## src/rtl/puc_job_scheduler_if.sv

```systemverilog
// Job request/response and adapter-shape signals between requesters, the
// scheduler and the matrix adapter. Requester k owns bit k and slice [32k+31:32k].
interface puc_job_scheduler_if;
    logic [1:0]  req_valid;
    logic [1:0]  req_ready;
    logic [63:0] req_in1_rows;
    logic [63:0] req_in1_cols;
    logic [63:0] req_in2_rows;
    logic [63:0] req_in2_cols;

    logic        puc_ena;
    logic        puc_sel;
    logic [31:0] puc_in1_rows;
    logic [31:0] puc_in1_cols;
    logic [31:0] puc_in2_rows;
    logic [31:0] puc_in2_cols;
    logic [31:0] puc_out_rows;
    logic [31:0] puc_out_cols;

    logic [1:0]  rsp_valid;
    logic        rsp_err;
    logic [1:0]  rsp_ready;

    // Requester/adapter side.
    modport master (
        output req_valid, req_in1_rows, req_in1_cols, req_in2_rows, req_in2_cols,
        output rsp_ready,
        input  req_ready, rsp_valid, rsp_err,
        input  puc_ena, puc_sel,
        input  puc_in1_rows, puc_in1_cols, puc_in2_rows, puc_in2_cols,
        input  puc_out_rows, puc_out_cols
    );

    // Scheduler side.
    modport slave (
        input  req_valid, req_in1_rows, req_in1_cols, req_in2_rows, req_in2_cols,
        input  rsp_ready,
        output req_ready, rsp_valid, rsp_err,
        output puc_ena, puc_sel,
        output puc_in1_rows, puc_in1_cols, puc_in2_rows, puc_in2_cols,
        output puc_out_rows, puc_out_cols
    );
endinterface

```

## src/rtl/puc_job_scheduler.sv

```systemverilog
// Two-requester round-robin job scheduler for a matrix adapter: validates operand
// shapes, issues one enable pulse per legal job, waits LATENCY cycles and responds.
module puc_job_scheduler #(
    parameter int unsigned DWIDTH   = 16,
    parameter int unsigned MAX_ROWS = 32,
    parameter int unsigned MAX_COLS = 32,
    parameter int unsigned LATENCY  = 1
) (
    input  logic                clock,
    input  logic                reset,
    puc_job_scheduler_if.slave  bus,
    output logic                busy,
    output logic [15:0]         job_count
);

    // Data elements never pass through this block; DWIDTH only has to be sane.
    if (DWIDTH == 0 || MAX_ROWS == 0 || MAX_COLS == 0 || LATENCY == 0 || LATENCY > 255)
    begin : g_param_check
        $error("puc_job_scheduler: illegal parameter set");
    end

    typedef enum logic [1:0] {
        IDLE  = 2'd0,
        ISSUE = 2'd1,
        WAIT  = 2'd2,
        RESP  = 2'd3
    } state_t;

    state_t      state;
    state_t      state_next;

    logic [7:0]  wait_cnt;
    logic        rr_ptr;
    logic        sel_q;
    logic        err_q;
    logic [31:0] in1_rows_q;
    logic [31:0] in1_cols_q;
    logic [31:0] in2_rows_q;
    logic [31:0] in2_cols_q;

    logic        any_req;
    logic        grant;
    logic        take_job;
    logic        rsp_done;
    logic [31:0] g_in1_rows;
    logic [31:0] g_in1_cols;
    logic [31:0] g_in2_rows;
    logic [31:0] g_in2_cols;
    logic        g_illegal;

    assign any_req  = |bus.req_valid;
    assign take_job = (state == IDLE) && any_req;
    assign rsp_done = (state == RESP) && bus.rsp_ready[sel_q];

    // Round-robin pick and shape mux for the candidate requester.
    always_comb begin
        grant      = bus.req_valid[rr_ptr] ? rr_ptr : ~rr_ptr;
        g_in1_rows = grant ? bus.req_in1_rows[63:32] : bus.req_in1_rows[31:0];
        g_in1_cols = grant ? bus.req_in1_cols[63:32] : bus.req_in1_cols[31:0];
        g_in2_rows = grant ? bus.req_in2_rows[63:32] : bus.req_in2_rows[31:0];
        g_in2_cols = grant ? bus.req_in2_cols[63:32] : bus.req_in2_cols[31:0];
    end

    always_comb begin
        g_illegal = 1'b0;
        if (g_in1_rows == 32'd0 || g_in1_cols == 32'd0 ||
            g_in2_rows == 32'd0 || g_in2_cols == 32'd0) begin
            g_illegal = 1'b1;
        end
        if (g_in1_rows > 32'(MAX_ROWS) || g_in2_rows > 32'(MAX_ROWS)) begin
            g_illegal = 1'b1;
        end
        if (g_in1_cols > 32'(MAX_COLS) || g_in2_cols > 32'(MAX_COLS)) begin
            g_illegal = 1'b1;
        end
        if (g_in1_cols != g_in2_rows) begin
            g_illegal = 1'b1;
        end
    end

    // State register.
    // NOTE: sequential state uses <= so every flop samples pre-edge values.
    always_ff @(posedge clock) begin
        if (reset) begin
            state <= IDLE;
        end else begin
            state <= state_next;
        end
    end

    // Next-state logic.
    // NOTE: default assignment first so no path leaves state_next unassigned (no latch).
    always_comb begin
        state_next = state;
        unique case (state)
            IDLE: begin
                if (any_req) begin
                    state_next = g_illegal ? RESP : ISSUE;
                end
            end
            ISSUE: begin
                state_next = WAIT;
            end
            WAIT: begin
                if (wait_cnt <= 8'd1) begin
                    state_next = RESP;
                end
            end
            RESP: begin
                if (bus.rsp_ready[sel_q]) begin
                    state_next = IDLE;
                end
            end
            default: begin
                state_next = IDLE;
            end
        endcase
    end

    // Grant bookkeeping, latched shapes, latency counter and completion count.
    always_ff @(posedge clock) begin
        if (reset) begin
            rr_ptr     <= 1'b0;
            sel_q      <= 1'b0;
            err_q      <= 1'b0;
            in1_rows_q <= 32'd0;
            in1_cols_q <= 32'd0;
            in2_rows_q <= 32'd0;
            in2_cols_q <= 32'd0;
            wait_cnt   <= 8'd0;
            job_count  <= 16'd0;
        end else begin
            if (take_job) begin
                rr_ptr     <= ~grant;
                sel_q      <= grant;
                err_q      <= g_illegal;
                in1_rows_q <= g_in1_rows;
                in1_cols_q <= g_in1_cols;
                in2_rows_q <= g_in2_rows;
                in2_cols_q <= g_in2_cols;
            end

            if (state == ISSUE) begin
                wait_cnt <= 8'(LATENCY);
            end else if (state == WAIT) begin
                wait_cnt <= wait_cnt - 8'd1;
            end

            if (rsp_done && !err_q) begin
                job_count <= job_count + 16'd1;
            end
        end
    end

    // Output logic. req_ready is masked during reset so no grant can coincide with it.
    always_comb begin
        bus.req_ready = 2'b00;
        bus.rsp_valid = 2'b00;
        bus.rsp_err   = 1'b0;
        bus.puc_ena   = 1'b0;
        busy          = 1'b1;
        unique case (state)
            IDLE: begin
                busy = 1'b0;
                if (any_req && !reset) begin
                    bus.req_ready[grant] = 1'b1;
                end
            end
            ISSUE: begin
                bus.puc_ena = 1'b1;
            end
            WAIT: begin
                bus.puc_ena = 1'b0;
            end
            RESP: begin
                bus.rsp_valid[sel_q] = 1'b1;
                bus.rsp_err          = err_q;
            end
            default: begin
                busy = 1'b1;
            end
        endcase
    end

    // Shapes and select come straight from the grant-time registers, so they
    // cannot move between one grant and the next.
    assign bus.puc_sel      = sel_q;
    assign bus.puc_in1_rows = in1_rows_q;
    assign bus.puc_in1_cols = in1_cols_q;
    assign bus.puc_in2_rows = in2_rows_q;
    assign bus.puc_in2_cols = in2_cols_q;
    assign bus.puc_out_rows = in1_rows_q;
    assign bus.puc_out_cols = in2_cols_q;

endmodule

```

## src/flat_wrapper.sv

```systemverilog
// flat-port wrapper written by rule: the top's interface ports become plain ports
module puc_job_scheduler_flat 
#(
    parameter int unsigned DWIDTH   = 16,
    parameter int unsigned MAX_ROWS = 32,
    parameter int unsigned MAX_COLS = 32,
    parameter int unsigned LATENCY  = 1
)
  (clock, reset, busy, job_count, bus_req_valid, bus_req_in1_rows, bus_req_in1_cols, bus_req_in2_rows, bus_req_in2_cols, bus_rsp_ready, bus_req_ready, bus_rsp_valid, bus_rsp_err, bus_puc_ena, bus_puc_sel, bus_puc_in1_rows, bus_puc_in1_cols, bus_puc_in2_rows, bus_puc_in2_cols, bus_puc_out_rows, bus_puc_out_cols);
  puc_job_scheduler_if bus_i ();
  input  logic clock;
  input  logic reset;
  output logic busy;
  output logic [15:0] job_count;
  input wire logic [$bits(bus_i.req_valid)-1:0] bus_req_valid;
  input wire logic [$bits(bus_i.req_in1_rows)-1:0] bus_req_in1_rows;
  input wire logic [$bits(bus_i.req_in1_cols)-1:0] bus_req_in1_cols;
  input wire logic [$bits(bus_i.req_in2_rows)-1:0] bus_req_in2_rows;
  input wire logic [$bits(bus_i.req_in2_cols)-1:0] bus_req_in2_cols;
  input wire logic [$bits(bus_i.rsp_ready)-1:0] bus_rsp_ready;
  output wire logic [$bits(bus_i.req_ready)-1:0] bus_req_ready;
  output wire logic [$bits(bus_i.rsp_valid)-1:0] bus_rsp_valid;
  output wire logic [$bits(bus_i.rsp_err)-1:0] bus_rsp_err;
  output wire logic [$bits(bus_i.puc_ena)-1:0] bus_puc_ena;
  output wire logic [$bits(bus_i.puc_sel)-1:0] bus_puc_sel;
  output wire logic [$bits(bus_i.puc_in1_rows)-1:0] bus_puc_in1_rows;
  output wire logic [$bits(bus_i.puc_in1_cols)-1:0] bus_puc_in1_cols;
  output wire logic [$bits(bus_i.puc_in2_rows)-1:0] bus_puc_in2_rows;
  output wire logic [$bits(bus_i.puc_in2_cols)-1:0] bus_puc_in2_cols;
  output wire logic [$bits(bus_i.puc_out_rows)-1:0] bus_puc_out_rows;
  output wire logic [$bits(bus_i.puc_out_cols)-1:0] bus_puc_out_cols;
  assign bus_i.req_valid = bus_req_valid;
  assign bus_i.req_in1_rows = bus_req_in1_rows;
  assign bus_i.req_in1_cols = bus_req_in1_cols;
  assign bus_i.req_in2_rows = bus_req_in2_rows;
  assign bus_i.req_in2_cols = bus_req_in2_cols;
  assign bus_i.rsp_ready = bus_rsp_ready;
  assign bus_req_ready = bus_i.req_ready;
  assign bus_rsp_valid = bus_i.rsp_valid;
  assign bus_rsp_err = bus_i.rsp_err;
  assign bus_puc_ena = bus_i.puc_ena;
  assign bus_puc_sel = bus_i.puc_sel;
  assign bus_puc_in1_rows = bus_i.puc_in1_rows;
  assign bus_puc_in1_cols = bus_i.puc_in1_cols;
  assign bus_puc_in2_rows = bus_i.puc_in2_rows;
  assign bus_puc_in2_cols = bus_i.puc_in2_cols;
  assign bus_puc_out_rows = bus_i.puc_out_rows;
  assign bus_puc_out_cols = bus_i.puc_out_cols;
  puc_job_scheduler #(.DWIDTH(DWIDTH), .MAX_ROWS(MAX_ROWS), .MAX_COLS(MAX_COLS), .LATENCY(LATENCY)) u_core (.clock(clock), .reset(reset), .bus(bus_i), .busy(busy), .job_count(job_count));
endmodule
```

## config.mk

```make
export PLATFORM = ihp-sg13g2
export DESIGN_NAME = puc_job_scheduler_flat
export DESIGN_NICKNAME = d
export VERILOG_FILES = /design/src/rtl/puc_job_scheduler_if.sv /design/src/rtl/puc_job_scheduler.sv /design/src/flat_wrapper.sv
export SDC_FILE = /design/constraint.sdc
export NUM_CORES = 1
export LEC_CHECK = 0
export BUFFER_PORTS_ARGS = -buffer_cell sg13g2_buf_2
export CAP_MARGIN = 25
export CORE_ASPECT_RATIO = 1.75
export CORE_MARGIN = 17
export CORE_UTILIZATION = 29
export CTS_BUF_LIST = sg13g2_buf_4
export CTS_CLUSTER_DIAMETER = 30
export DETAILED_ROUTE_END_ITERATION = 12
export PLACE_DENSITY_LB_ADDON = 0.25
export SYNTH_ARGS = -nofsm -noshare
export SYNTH_HDL_FRONTEND = slang
export SYNTH_SLANG_ARGS = --single-unit
```

## constraint.sdc

```tcl
create_clock -name clock -period 1.8 [get_ports clock]
set_input_delay 0.27 -clock clock [delete_from_list [all_inputs] [get_ports clock]]
set_output_delay 0.27 -clock clock [all_outputs]
set_load 0.02 [all_outputs]
```

==> results.ini, run 1 <==
[outcome]
outcome=complete, but fails checks
failed_checks=fanout limit

[synthesis]
yosys.area.top_type=dfrbpq_1
synth_commonest_cells=nor2_1 (296), dfrbpq_1 (157), nor3_1 (140)
synth_seq_area_share_pct=43.3
syn_avg_cell_area_um2=15.5
yosys_most_used_dff=dfrbpq_1
syn_area_um2=17800
postSynthCellCount=1149
synth-seq-cells=157
ys_top_cells_by_area=dfrbpq_1 (43%), mux2_1 (13%), nor2_1 (12%)
yosys_warnings=1
synth_top_area_share_pct=43.3
synth_most_common_cell=nor2_1
synthDistinctLibCells=34

[power]
p_switching_mw=2.79
power_density_nw_per_um2=431
power_frac_comb_pct=27.5
vdd_drop_max_mv=8.90
p_int_mw=7.49
leakage_nw=2400
finalPower_mw=10.3
p_sw_share_pct=27.2
clockPowerShare_pct=18.7
pwr-share-seq_pct=53.8

[critical_path]
cp.buffers_inverters=3
r2r_slack_ns=0.22
path_cells=nand2b_1, buf_1, and2_2, buf_2, nor3_1, buf_2
critPathRequiredTime_ns=1.53
cp.arrival_ns=1.38
start_kind=flip-flop
crit_family=buffers and inverters
path_max_fanout=4
cp_slowest_cell=dfrbpq_1
setup.worst_path.end_class=primary output
path_class=reg -> out
cp_common_cell=buf_2
critPathMaxStageDelay_ns=0.20

[routing]
num_vias=10402
drc=0
ant_nets=0
post_drt_wl_per_cell_um=37.3
drt-total-wl_um=67800
first_iter_violations=661
dr.pass1.iters=5
routed_via_density=5.72

[cts]
cts_tree=built
cts.sinks=157
hold_buffers=0
clockBufferDepth=3
clk_pin_slew_worst_paths_ns=0.04
root_buffer=buf_4
clk_latency_ns=0.42
htree_levels=5
cts_buffers=49

[placement]
dp_hpwl_um=59200
portBuffers=477
gp_congestion=0.654

[die]
std_cell_rows=86
chipWidth_um=221
die-area_um2=79900
initial_core_util_pct=29.3
core_um2=60700
die_y_um=361
ioPinCount=478
taps=0

[global_route]
antenna_found_initial=0
grt_pass1_vias=10782
grt_max_degree=17
grt_overflow_total=0
grt_pass1_wl_um=92100
grt_use_total_pct=10.9

[sta]
hold-worst-slack_ns=0.133
rsz0062_at_grt=false
layout_worst_path_cycle_share_pct=91.7
finalCriticalPeriod_ns=1.65
drv_fanout=1
setup_viol=0
clock_skew_ns=0.0108
slew-limit-headroom_pct=82.8
hold_viol=0
tns_ns=0
drv_slew=0
max_slew.worst_pin.slew_ns=0.431
fmax_mhz=606

[run]
cap_violations=0

[finish]
synthToLayoutAreaGrowth_pct=34.2
drive_gt1_share_pct=31.0
diodes=0
final_nets=2078

[worst_hold_path]
hp-class=in -> reg

timing repair:
| item | in CTS | in global routing |
|---|---|---|
| endpoints found under the setup margin | 2 | 2 |
| setup buffers | 0 | 4 |
| gates resized for setup | 3 | 1 |
| pin swaps | 1 | 1 |
worst reg2reg max path, stage by stage (launching register included):
cell	delay, ns
dfrbpq_1	0.19
nand2b_1	0.12
nand2_2	0.06
buf_1	0.18
buf_2	0.17
buf_8	0.11
buf_1	0.22
mux2_1	0.24
nor2_1	0.12
nor3_1	0.06
logic make-up after synthesis:
kind of cell | share of synthesized area (%)
xor gates and xnor gates | 5.56
muxes | 12.8
buffers and inverters | 6.63
AOI/OAI and AO/OA | 1.75
other | 0.0408
and+or+nand+nor | 30.0
DFF | 43.3
layout make-up:
cell class                 instances  area, µm²
timing repair buffer             595       5320
sequential                       157       7690
inverter                          14       76.2
clock inverter                     3       16.3
tie                              157       1140
multi-input combinational        842       8900
fill                            3979      36800
clock buffer                      49        711
per-stage QoR:
stage,area [µm²],worst slack [ns],util [%],cells
6_report,23900,0.149,39.3,1817
5_1_grt,23900,0.00120,39.3,1817
4_1_cts,23800,0.00110,39.2,1813
3_5_place_dp,23100,0.0464,38.0,1761
3_3_place_gp,23100,0.0466,38.0,1761
2_1_floorplan,18900,0.513,-,1305
per-layer routing:
layer | vias to the layer above | global-route usage, % | wire, µm | part of all wire [%]
Metal1 | 5196 | - | - | -
Metal2 | 4958 | 24.8 | 32600 | 48
Metal3 | 248 | 18.9 | 33300 | 49
Metal4 | 0 | 0.245 | 1930 | 2.8
Metal5 | - | 0 | 0 | 0
flip-flops by register name, summed over array words and instances, names as in the netlist:
| signal | cells |
|---|---|
| u_core.wait_cnt | 8 |
| u_core.job_count | 16 |
| u_core.bus.puc_in1_rows | 32 |
| u_core.rr_ptr | 1 |
| u_core.err_q | 1 |
| u_core.state | 2 |
| u_core.bus.puc_in2_cols | 32 |
| u_core.bus.puc_sel | 1 |
| u_core.bus.puc_in2_rows | 32 |
| u_core.bus.puc_in1_cols | 32 |
worst paths after layout:
path	startpoint	endpoint	depth (start not counted)
setup / recovery	u_core.rr_ptr$_SDFFE_PP0P_	bus_req_ready[0]	6
hold / removal	bus_req_in1_rows[37]	u_core.bus.puc_in1_rows[5]$_SDFFE_PP0P_	5
setup reg to reg	u_core.rr_ptr$_SDFFE_PP0P_	u_core.bus.puc_in1_rows[27]$_SDFFE_PP0P_	9
hold reg to reg	u_core.bus.puc_in1_cols[12]$_SDFFE_PP0P_	u_core.bus.puc_in1_cols[12]$_SDFFE_PP0P_	2
power by group through the flow:
stage                     Combinational, mW  Clock, mW  Sequential [mW]
after floorplan                        1.41          0             5.72
after global placement                 2.81          0             5.59
after detailed placement               2.82          0             5.60
after CTS                              2.84       1.97             5.55
after global routing                   3.06       2.13             5.58
final                                  2.83       1.93             5.53
cells in the final DEF (no fill, tap or decap), types with 30 or more instances in the layout:
cell and instances:
nor3_1 140, buf_4 55, nor4_1 64, tiehi 157
xor2_1 30, nor2_1 296, mux2_1 125, dfrbpq_1 157
buf_2 501, xnor2_1 38, buf_1 85
(Power assumes the default switching activity.)
==> run 2, diff against run 1 <==
RECOVER_POWER = 50   (was unset)
==> run 2 against run 1 <==
  * The flow still finishes with violations (fanout limit)
  * Hold slack lost 0.0037 ns
  * First-iteration DRC count increased by 3.0%
  * Non-clock buffer count unchanged
  * Die area is the same
  * Sequential cell count unchanged
  * Cell area decreased by 1.4%
  * Setup slack improved by 0.0053 ns
  * Count of clock-buffer cells in the layout did not move
  * Sequential power barely moved
  * Critical path type unchanged
  * Critical endpoint unchanged
  * Largest power group unchanged
==> results.ini, run 2 (synthesis gave the netlist of run 1 again) <==
[outcome]
outcome=complete, but fails checks
failed_checks=fanout limit

[cts]
cts_buffers=49
clk_pin_slew_worst_paths_ns=0.04
root_buffer=buf_4
cts.sinks=157
clockBufferDepth=3
htree_levels=5
cts_tree=built
clk_latency_ns=0.42

[critical_path]
path_class=reg -> out
r2r-end=u_core.bus.puc_in1_rows[27]$_SDFFE_PP0P_
r2r_start=u_core.rr_ptr$_SDFFE_PP0P_
setup.worst_path.end_class=primary output
critPathRequiredTime_ns=1.53
start_kind=flip-flop
cp-endpoint=bus_req_ready[0]
r2r_slack_ns=0.23
reg2reg_depth=9
path_max_fanout=4
startpoint=u_core.rr_ptr$_SDFFE_PP0P_
cp.arrival_ns=1.38

[die]
ioPinCount=478
die_y_um=361
die-area_um2=79900
taps=0
chipWidth_um=221
core_um2=60700
std_cell_rows=86
initial_core_util_pct=29.3

[power]
p_switching_mw=2.78
leakage_nw=2390
vdd_drop_max_mv=7.35
clockPowerShare_pct=18.9
pwr-share-seq_pct=54.3
power_frac_comb_pct=26.8
p_int_mw=7.39
power_density_nw_per_um2=432
p_sw_share_pct=27.4

[global_route]
grt_pass1_wl_um=92100
grt_max_degree=17
grt_overflow_total=0
grt_use_total_pct=10.9
antenna_found_initial=0
grt_pass1_vias=10782

[finish]
finalInstanceArea_um2=23500
diodes=0
most-common-layout-cells=buf_2 (323), nor2_1 (296), buf_1 (263)
fillers=4072
final_nets=2078
drive_gt1_share_pct=21.2
synthToLayoutAreaGrowth_pct=32.4
final_common_cell=buf_2

[placement]
portBuffers=477
placed_cell_area_um2=23100
gp_congestion=0.654
dp_hpwl_um=59200

[routing]
ant_nets=0
num_vias=10447
dr.pass1.iters=4
routed_via_density=5.75
post_drt_wl_per_cell_um=37.2
drc=0
drt-total-wl_um=67600
first_iter_violations=681

[sta]
drv_fanout=1
max_slew.worst_pin.slew_ns=0.430
clock_skew_ns=0.00988
setup_viol=0
finalCriticalPeriod_ns=1.65
rsz0062_at_grt=false
layout_worst_path_cycle_share_pct=91.4
drv_slew=0
tns_ns=0
hold_viol=0
slew-limit-headroom_pct=82.8
fmax_mhz=608

[worst_hold_path]
hp-class=in -> reg

[run]
cap_violations=0

-- run 2: cell count changes in the layout (fill, tap and decap cells not counted) --
cell,change
buf_1,+178
buf_2,-178
-- run 2: worst max-delay path, cell delays in order, from the launching register on --
cell and delay [ns]:
dfrbpq_1 0.20, nand2b_1 0.09, buf_1 0.16, and2_2 0.14
buf_2 0.12, nor3_1 0.13, buf_2 0.14
-- run 2: worst min-delay path by stage --
| stage | start | endpoint | slack [ns] | cells past startpoint |
|---|---|---|---|---|
| 2_1_floorplan | u_core.rr_ptr$_SDFFE_PP0P_ | u_core.rr_ptr$_SDFFE_PP0P_ | 0.29 | 2 |
| 4_1_cts | bus_req_in1_rows[37] | u_core.bus.puc_in1_rows[5]$_SDFFE_PP0P_ | 0.10 | 5 |
| 3_5_place_dp | u_core.bus.puc_in1_cols[21]$_SDFFE_PP0P_ | u_core.bus.puc_in1_cols[21]$_SDFFE_PP0P_ | 0.30 | 2 |
| 5_1_grt | bus_req_in1_rows[37] | u_core.bus.puc_in1_rows[5]$_SDFFE_PP0P_ | 0.10 | 5 |
| 6_report | bus_req_in1_rows[37] | u_core.bus.puc_in1_rows[5]$_SDFFE_PP0P_ | 0.13 | 5 |
| 3_3_place_gp | u_core.bus.puc_in1_cols[27]$_SDFFE_PP0P_ | u_core.bus.puc_in1_cols[27]$_SDFFE_PP0P_ | 0.30 | 2 |
-- run 2: repair_timing --
action                     in CTS  in global routing
gates resized for setup         3                  1
setup endpoints to repair       2                  2
hold buffers                    0                  0
pin swaps                       1                  1
cloned                          0                  0
setup buffers                   0                  4
-- run 2: final cells by class --
| class | count | area, µm² | share of cell area (%) |
|---|---|---|---|
| clock inverter | 3 | 16.3 | 0.0694 |
| clock buffer | 49 | 711 | 3.02 |
| inverter | 14 | 76.2 | 0.324 |
| multi-input combinational | 842 | 8900 | 37.8 |
| timing repair buffer | 595 | 5000 | 21.2 |
| sequential | 157 | 7690 | 32.7 |
| tie | 157 | 1140 | 4.84 |
-- run 2: per-layer routing --
layer | vias to the layer above | routed length (µm) | global-route usage, %
Metal1 | 5195 | - | -
Metal2 | 4946 | 32000 | 24.8
Metal3 | 304 | 33300 | 18.9
Metal4 | 2 | 2380 | 0.245
Metal5 | - | 1 | 0
-- run 2: through the flow --
stage               total power [mW]  utilization, %  worst slack (ns)  hold WS (ns)  instances
floorplan                       7.14               -             0.513         0.293       1305
global placement                8.41            38.0            0.0466         0.301       1761
detailed placement              8.43            38.0            0.0464         0.303       1761
CTS                             10.4            39.2           0.00110         0.102       1813
global route                    10.7            38.8           0.00120         0.103       1817
finish                          10.2            38.8             0.154         0.129       1817
-- run 2: power by group through the flow --
stage | Clock [mW] | Sequential [mW] | Combinational [mW]
2_1_floorplan | 0 | 5.72 | 1.41
3_3_place_gp | 0 | 5.59 | 2.81
6_report | 1.92 | 5.53 | 2.73
4_1_cts | 1.97 | 5.55 | 2.84
3_5_place_dp | 0 | 5.60 | 2.82
5_1_grt | 2.13 | 5.58 | 2.96
